**config.mk**
```make
export PLATFORM = ihp-sg13g2
export DESIGN_NAME = decode_stage
export DESIGN_NICKNAME = d
export VERILOG_FILES = /design/src/rtl/decode_stage_pkg.sv /design/src/rtl/decode_stage_reg_file.sv /design/src/rtl/decode_stage.sv
export SDC_FILE = /design/constraint.sdc
export NUM_CORES = 2
export LEC_CHECK = 0
export ABC_AREA = 1
export BUFFER_PORTS_ARGS = -buffer_cell sg13g2_buf_1
export CAP_MARGIN = 10
export CORE_MARGIN = 30
export CORE_UTILIZATION = 50
export DETAILED_ROUTE_END_ITERATION = 8
export PLACE_DENSITY = 0.66
export SYNTH_ARGS = -nofsm -noshare
export SYNTH_HDL_FRONTEND = slang
export SYNTH_HIERARCHICAL = 1
export SYNTH_SLANG_ARGS = --single-unit
```
**constraint.sdc**
```tcl
create_clock -name clk -period 2.4 [get_ports clk]
set_input_delay 0 -clock clk [delete_from_list [all_inputs] [get_ports clk]]
set_output_delay 0 -clock clk [all_outputs]
set_load 0.05 [all_outputs]
```
**src/rtl/decode_stage_pkg.sv**
```systemverilog
// rtl/decode_stage_pkg.sv - ISA constants, control word type and opcode decoder for the ID stage
// Purpose: opcode/funct encodings, ALU control encodings, instruction field positions, and the
//          combinational control decoder shared by decode_stage (and, later, the EX-stage ALU).
// Ports:   none (package)
package decode_stage_pkg;

  // Instruction field positions
  localparam int OPC_LSB   = 26;
  localparam int RS_LSB    = 21;
  localparam int RT_LSB    = 16;
  localparam int RD_LSB    = 11;
  localparam int IMM_W     = 16;

  // Opcodes
  localparam logic [5:0] OP_RTYPE = 6'b000000;
  localparam logic [5:0] OP_ADDI  = 6'b001000;
  localparam logic [5:0] OP_LW    = 6'b100011;
  localparam logic [5:0] OP_SW    = 6'b101011;
  localparam logic [5:0] OP_BEQ   = 6'b000100;

  // R-type funct codes
  localparam logic [5:0] FN_ADD = 6'b100000;
  localparam logic [5:0] FN_SUB = 6'b100010;
  localparam logic [5:0] FN_AND = 6'b100100;
  localparam logic [5:0] FN_OR  = 6'b100101;

  typedef enum logic [1:0] {
    ALU_ADD = 2'b00,
    ALU_SUB = 2'b01,
    ALU_AND = 2'b10,
    ALU_OR  = 2'b11
  } alu_op_e;

  typedef enum logic [1:0] {
    DST_NONE = 2'b00,
    DST_RD   = 2'b01,
    DST_RT   = 2'b10
  } dst_sel_e;

  typedef struct packed {
    logic     reg_write;
    logic     mem_read;
    logic     mem_write;
    logic     branch;
    logic     ctrl_op2;
    alu_op_e  alu;
    logic     rt_used;
    dst_sel_e dst_sel;
  } ctrl_t;

  // Anything not recognised decodes to an all-zero control word (NOP).
  // rt_used follows the opcode alone, so an R-type with an unknown funct
  // still counts as reading rt for hazard purposes.
  function automatic ctrl_t decode_ctrl(input logic [31:0] instr);
    ctrl_t c;
    c = '0;
    case (instr[31:OPC_LSB])
      OP_RTYPE: begin
        c.rt_used = 1'b1;
        case (instr[5:0])
          FN_ADD:  begin c.reg_write = 1'b1; c.alu = ALU_ADD; end
          FN_SUB:  begin c.reg_write = 1'b1; c.alu = ALU_SUB; end
          FN_AND:  begin c.reg_write = 1'b1; c.alu = ALU_AND; end
          FN_OR:   begin c.reg_write = 1'b1; c.alu = ALU_OR;  end
          default: ;
        endcase
        if (c.reg_write) c.dst_sel = DST_RD;
      end
      OP_ADDI: begin
        c.reg_write = 1'b1;
        c.ctrl_op2  = 1'b1;
        c.dst_sel   = DST_RT;
      end
      OP_LW: begin
        c.reg_write = 1'b1;
        c.mem_read  = 1'b1;
        c.ctrl_op2  = 1'b1;
        c.dst_sel   = DST_RT;
      end
      OP_SW: begin
        c.mem_write = 1'b1;
        c.ctrl_op2  = 1'b1;
        c.rt_used   = 1'b1;
      end
      OP_BEQ: begin
        c.branch  = 1'b1;
        c.alu     = ALU_SUB;
        c.rt_used = 1'b1;
      end
      default: ;
    endcase
    return c;
  endfunction

endpackage

```
**src/rtl/decode_stage_reg_file.sv**
```systemverilog
// rtl/decode_stage_reg_file.sv - 2R/1W register file with write-to-read bypass and sync reset
// Purpose: register storage for the ID stage; register 0 is hardwired to zero.
// Ports:   clk, reset (sync, active-high, clears all registers)
//          wr_en, wr_addr, wr_data         - write port, ignored during reset
//          rd_addr1/rd_data1, rd_addr2/rd_data2 - combinational read ports with bypass
module decode_stage_reg_file #(
  parameter int DATA_W   = 32,
  parameter int RADDR_W  = 5,
  parameter int NUM_REGS = 32
) (
  input  logic               clk,
  input  logic               reset,
  input  logic               wr_en,
  input  logic [RADDR_W-1:0] wr_addr,
  input  logic [DATA_W-1:0]  wr_data,
  input  logic [RADDR_W-1:0] rd_addr1,
  output logic [DATA_W-1:0]  rd_data1,
  input  logic [RADDR_W-1:0] rd_addr2,
  output logic [DATA_W-1:0]  rd_data2
);

  logic [DATA_W-1:0] regs [NUM_REGS];
  logic              wr_live;

  // A write to r0 is dropped entirely, so it can neither store nor bypass.
  assign wr_live = wr_en && !reset && (wr_addr != '0);

  always_ff @(posedge clk) begin
    if (reset) begin
      for (int i = 0; i < NUM_REGS; i++) regs[i] <= '0;
    end else if (wr_live) begin
      regs[wr_addr] <= wr_data;
    end
  end

  always_comb begin
    rd_data1 = regs[rd_addr1];
    if (rd_addr1 == '0)                       rd_data1 = '0;
    else if (wr_live && wr_addr == rd_addr1)  rd_data1 = wr_data;
  end

  always_comb begin
    rd_data2 = regs[rd_addr2];
    if (rd_addr2 == '0)                       rd_data2 = '0;
    else if (wr_live && wr_addr == rd_addr2)  rd_data2 = wr_data;
  end

endmodule

```
**src/rtl/decode_stage.sv**
```systemverilog
// rtl/decode_stage.sv - instruction decode stage with load-use hazard detection and ID/EX register
// Purpose: decodes instr, reads the register file, sign-extends the immediate and registers the
//          operands and control word for EX; stalls fetch on load-use and squashes on flush.
// Ports:   clk, reset (sync, active-high)
//          instr, instrValid, flush                   - from IF/ID and EX
//          wbRegWrite, wbReg, wbData                  - writeback port
//          readData1, readData2, address, ctrlOp2, aluCtrl, memRead, memWrite, branch,
//          regWrite, destReg, exValid                 - registered ID/EX outputs
//          stallFetch                                 - combinational fetch hold
module decode_stage
  import decode_stage_pkg::*;
#(
  parameter int DATA_W   = 32,
  parameter int RADDR_W  = 5,
  parameter int NUM_REGS = 32
) (
  input  logic               clk,
  input  logic               reset,
  input  logic [31:0]        instr,
  input  logic               instrValid,
  input  logic               flush,
  input  logic               wbRegWrite,
  input  logic [RADDR_W-1:0] wbReg,
  input  logic [DATA_W-1:0]  wbData,
  output logic [DATA_W-1:0]  readData1,
  output logic [DATA_W-1:0]  readData2,
  output logic [DATA_W-1:0]  address,
  output logic               ctrlOp2,
  output logic [1:0]         aluCtrl,
  output logic               memRead,
  output logic               memWrite,
  output logic               branch,
  output logic               regWrite,
  output logic [RADDR_W-1:0] destReg,
  output logic               exValid,
  output logic               stallFetch
);

  logic [RADDR_W-1:0] rs, rt, rd;
  logic [DATA_W-1:0]  rs_data, rt_data, imm_ext;
  logic [RADDR_W-1:0] dec_dest;
  ctrl_t              dec;
  logic               hazard;
  logic               load_bubble;

  assign rs = instr[RS_LSB +: RADDR_W];
  assign rt = instr[RT_LSB +: RADDR_W];
  assign rd = instr[RD_LSB +: RADDR_W];

  assign imm_ext = {{(DATA_W-IMM_W){instr[IMM_W-1]}}, instr[IMM_W-1:0]};
  assign dec     = decode_ctrl(instr);

  always_comb begin
    dec_dest = '0;
    case (dec.dst_sel)
      DST_RD:  dec_dest = rd;
      DST_RT:  dec_dest = rt;
      default: dec_dest = '0;
    endcase
  end

  decode_stage_reg_file #(
    .DATA_W   (DATA_W),
    .RADDR_W  (RADDR_W),
    .NUM_REGS (NUM_REGS)
  ) u_reg_file (
    .clk      (clk),
    .reset    (reset),
    .wr_en    (wbRegWrite),
    .wr_addr  (wbReg),
    .wr_data  (wbData),
    .rd_addr1 (rs),
    .rd_data1 (rs_data),
    .rd_addr2 (rt),
    .rd_data2 (rt_data)
  );

  // Load in EX whose result is needed by the instruction in ID.
  assign hazard = exValid && memRead && (destReg != '0) && instrValid &&
                  ((destReg == rs) || (dec.rt_used && (destReg == rt)));

  // A flush kills the waiting instruction, so there is nothing to hold.
  assign stallFetch  = hazard && !flush && !reset;
  assign load_bubble = flush || hazard || !instrValid;

  always_ff @(posedge clk) begin
    if (reset || load_bubble) begin
      readData1 <= '0;
      readData2 <= '0;
      address   <= '0;
      ctrlOp2   <= 1'b0;
      aluCtrl   <= ALU_ADD;
      memRead   <= 1'b0;
      memWrite  <= 1'b0;
      branch    <= 1'b0;
      regWrite  <= 1'b0;
      destReg   <= '0;
      exValid   <= 1'b0;
    end else begin
      readData1 <= rs_data;
      readData2 <= rt_data;
      address   <= imm_ext;
      ctrlOp2   <= dec.ctrl_op2;
      aluCtrl   <= dec.alu;
      memRead   <= dec.mem_read;
      memWrite  <= dec.mem_write;
      branch    <= dec.branch;
      regWrite  <= dec.reg_write;
      destReg   <= dec_dest;
      exValid   <= 1'b1;
    end
  end

endmodule

```
==> flow_results.org <==
** Drt
- Wirelength, routed :: 431 mm
- After detailed routing, the number of vias per cell comes to 6.77.
- Remaining antenna violation count after routing :: 0
- Number of detailed-routing iterations run before antenna repair :: 6
- DRT iter0 DRCs :: ~7,600
- Residual DRC count :: 0
- Vias :: 69,100
- Wire per inst :: about 42 microns

** Setup path
- Number of cells on the critical path :: 13
- Worst path buffer plus inverter count :: 7
- Start point of the critical path :: instr[30]
- In this design, the critical path's most frequently occurring cell is sg13g2_dlygate4sd3_1.
- Maximum net fanout on the critical path :: 4
- Data arrives at the worst endpoint at 2.67 ns.
- The worst register-to-register path has a depth of 10.
- Worst setup EP type :: flip-flop
- Required time of the critical path :: 2.72 ns
- Slowest cell on the critical path :: sg13g2_dlygate4sd3_1
- The startpoint identified for the worst register-to-register timing path is destReg[3]$_SDFF_PP0_.
- Category of the most critical setup path :: in -> reg
- Slowest cell delay on critical path :: 0.47 ns
- Type of origin of the critical path :: input pin
- Cell family with most CP delay :: buffers and inverters
- Cell-by-cell trace of the critical path :: dlygate4sd3_1, buf_1, inv_1, nand2_1, dlygate4sd3_1, nor3_1, dlygate4sd3_1, nor2b_1, nand2_2, nand3_1, dlygate4sd3_1, nor2b_1, dlygate4sd3_1

** Layout
- Most common library cell in the layout ignoring fill and taps :: sg13g2_nand2_1
- P&R area growth vs syn :: 16.9%
- Most frequent cells in the layout :: 2,114 x sg13g2_nand2_1, 1,459 x sg13g2_o21ai_1, 1,085 x sg13g2_dfrbpq_1, 1,085 x sg13g2_tiehi, 1,064 x sg13g2_buf_1
- In the final layout, the share of cells above drive strength 1 is 5.46%.
- The net count of the finished layout is around 10,000.
- The filler cells instantiated in the layout total 12,600.

** Pwr
- Switching power :: 8.99 mW
- In this run the power density over the cells is 345 mW/mm^2.
- Register share of total power :: 53.5%
- Power share of the combinational group :: roughly 8.0%
- The share of total power dissipated in the clock network is 38.5%.
- Peak supply drop :: 0.0206 V
- Summing internal, switching and leakage power gives 46.4 mW.
- Static Leakage :: 6520 nW
- The internal power of the cells totals roughly 37 mW.
- Net switching is 19.4% of the power.

** Placement
- The congestion estimate from routability-driven global placement came to 0.617.
- Final HPWL from detailed placement :: 337 mm
- In this run the tool buffered the top-level ports with 183 buffer cells.

** Floorplan
- Starting utilization of the core area :: 50.4%
- Die area :: roughly 0.29 sq mm
- After floorplanning, the core was divided into 126 placement rows.
- For this design the top-level I/O count stands at 184.
- Tap cell instance count :: 0
- Floorplan core area :: approximately 0.23 sq mm
- The die is around 540 microns wide.
- From bottom edge to top edge, the die measures roughly 540 microns.

** CTS
- Post-CTS Setup Repair Bufs :: 0
- The number of hold buffers added after CTS was 74.
- In this run, CTS created clock tree buffers numbering 185.
- Clock sink total :: 1,085
- Counting along the longest clock path gives a buffer depth of 4.
- CTS clock-pin slew for the worst setup and hold paths :: 0.02 ns
- Clock network latency to the later pin of the worst-skew pair :: 0.44 ns
- The H-tree was split into 5 levels.
- Clk root buf :: sg13g2_buf_16
- Post_cts resized :: 0
- CTS tree :: done

** STA
- Slew HR :: 57.4%
- Sum of negative setup slack :: 0 ns
- Final number of setup-violating endpoints :: 0
- Number of hold violations in the final report :: 0
- Clock skew on the completed layout was measured at slightly above 0.02 ns.
- The count of pins over their slew limit is 0.
- Fmax achieved :: 426 MHz
- The max-fanout violation count came to 2.
- The clock period could shrink to 2.35 ns.
- Setup repair after global routing left no endpoint under its margin.
- At the pin with the least slew margin, the transition time is 1.07 ns.
- Dividing the final minimum period by the clock period gives approximately 98%.

** Flow run
- The tool flagged a number of max-cap violations equal to 0.

** Hold path
- The worst hold path was traced through 3 stages.
- Path class of the lowest-slack min-delay path :: in -> reg
- HP Start :: instr[4]

** Global routing
- Global routing finished with a remaining overflow of 0.
- Maximum number of pins on one net before global-route repair :: 17
- Via count of the first global-routing pass :: 62,800
- Antenna violations before repair :: 5
- Across every metal layer, demand over resource in global routing totals 18.5%.
- Global-route wire length before repair :: 580 mm

** Status
- Violations in the final reports :: max-fanout violations
- Outcome :: complete, but fails checks

** Synth
- Mean instance size in the synthesized netlist :: 13.9 sq um
- Sequential cells were found to cover between 40 and 50% of the synthesized design area.
- Post-synthesis instance area :: 0.115 sq mm
- Synth warnings :: 4
- Count of cell types in the netlist :: 35
- Flops & latches, synth :: 1,085
- Synth Instances :: 8,282
through the flow:
step	util (%)	area (sq um)	instances	setup WS, ns	hold WS (ns)
after floorplan	-	123000	9365	1.20	0.0901
after global placement	54.5	124000	9930	0.153	0.151
after detailed placement	54.5	124000	9931	0.0953	0.150
after CTS	58.8	134000	10200	0.285	0.00452
after global routing	58.9	134000	10200	0.138	0.00394
final	58.9	134000	10200	0.0499	0.135
path summary, 6_finish.rpt:
| kind | to | slack, ns |
|---|---|---|
| worst min register to register | u_reg_file/regs[22][27]$_SDFFCE_PN0P_ | 0.29 |
| worst max-delay path | destReg[2]$_SDFF_PP0_ | 0.05 |
| worst min-delay path | address[4]$_SDFF_PP0_ | 0.14 |
| worst max register to register | readData1[29]$_SDFF_PP0_ | 0.55 |
worst min-delay path, delay by kind of cell:
family | cells | cell delay, ns
buffers and inverters | 2 | 0.46
AND/OR/NAND/NOR | 1 | 0.08
synthesized netlist by cell type:
cell type / count / area (sq um)
sg13g2_nor4_1: 2 / 21.8
sg13g2_nor3_1: 53 / 481
sg13g2_tiehi: 2 / 14.5
sg13g2_nand2b_2: 1 / 14.5
sg13g2_nand2_2: 24 / 261
sg13g2_nand3_1: 715 / 6490
sg13g2_nand3b_1: 4 / 50.8
sg13g2_a221oi_1: 1 / 14.5
sg13g2_nor3_2: 5 / 81.6
sg13g2_buf_2: 282 / 2560
sg13g2_nor2b_1: 127 / 1150
sg13g2_nor4_2: 1 / 21.8
sg13g2_buf_8: 96 / 2260
sg13g2_inv_8: 1 / 18.1
sg13g2_buf_4: 266 / 3860
sg13g2_a21o_1: 1 / 12.7
sg13g2_and2_1: 12 / 109
sg13g2_and3_1: 3 / 38.1
sg13g2_dfrbpq_1: 1085 / 53200
sg13g2_nand4_1: 21 / 229
sg13g2_nand2b_1: 92 / 835
sg13g2_a21oi_1: 660 / 5990
sg13g2_o21ai_1: 1459 / 13200
sg13g2_nor2_1: 333 / 2420
sg13g2_a21oi_2: 1 / 14.5
sg13g2_buf_16: 2 / 90.7
sg13g2_inv_4: 11 / 120
sg13g2_nor2_2: 4 / 43.5
sg13g2_nand2_1: 2114 / 15300
sg13g2_inv_1: 605 / 3290
sg13g2_xnor2_1: 10 / 145
sg13g2_a22oi_1: 114 / 1240
sg13g2_buf_1: 158 / 1150
sg13g2_xor2_1: 8 / 116
sg13g2_inv_2: 9 / 65.3
sequential cells by signal, summed over array words and instances (netlist names):
register / cells
u_reg_file/regs: 992
readData1: 32
readData2: 32
address: 16
destReg: 5
aluCtrl: 2
branch: 1
ctrlOp2: 1
exValid: 1
memRead: 1
memWrite: 1
regWrite: 1
power by group through the flow:
stage | Clock, mW | Sequential [mW] | Combinational [mW]
finish | 17.9 | 24.8 | 3.72
global route | 18.3 | 24.8 | 3.90
CTS | 17.6 | 24.8 | 3.51
detailed placement | 0 | 25.0 | 3.43
global placement | 0 | 25.0 | 3.41
floorplan | 0 | 25.0 | 2.05
metal layers:
layer	vias to the layer above	track usage [%]	routed length, microns
Metal1	30700	-	-
Metal2	32000	38.6	162000
Metal3	5876	31.8	201000
Metal4	524	3.38	57000
Metal5	-	1.07	10300
area by class of cell:
class | count | area, sq um | share of cell area [%]
sequential | 1085 | 53200 | 39.6
inverter | 626 | 3500 | 2.60
multi-input combinational | 5765 | 48400 | 36.0
antenna | 4 | 21.8 | 0.0162
tie | 1085 | 7870 | 5.86
clock buffer | 194 | 8780 | 6.54
timing repair buffer | 1447 | 12600 | 9.41
cell families (layout without fill, tap and decap cells):
family | count (synthesis) | in the layout | synth area share, %
buffers and inverters | 1430 | 2267 | 11.7
other | 2 | 1089 | 0.0126
and+or+nand+nor | 3511 | 3511 | 24.0
xor gates and xnor gates | 18 | 18 | 0.227
DFF | 1085 | 1085 | 46.2
AOI/OAI and AO/OA | 2236 | 2236 | 17.8
Power figures use the tool's default switching activity.
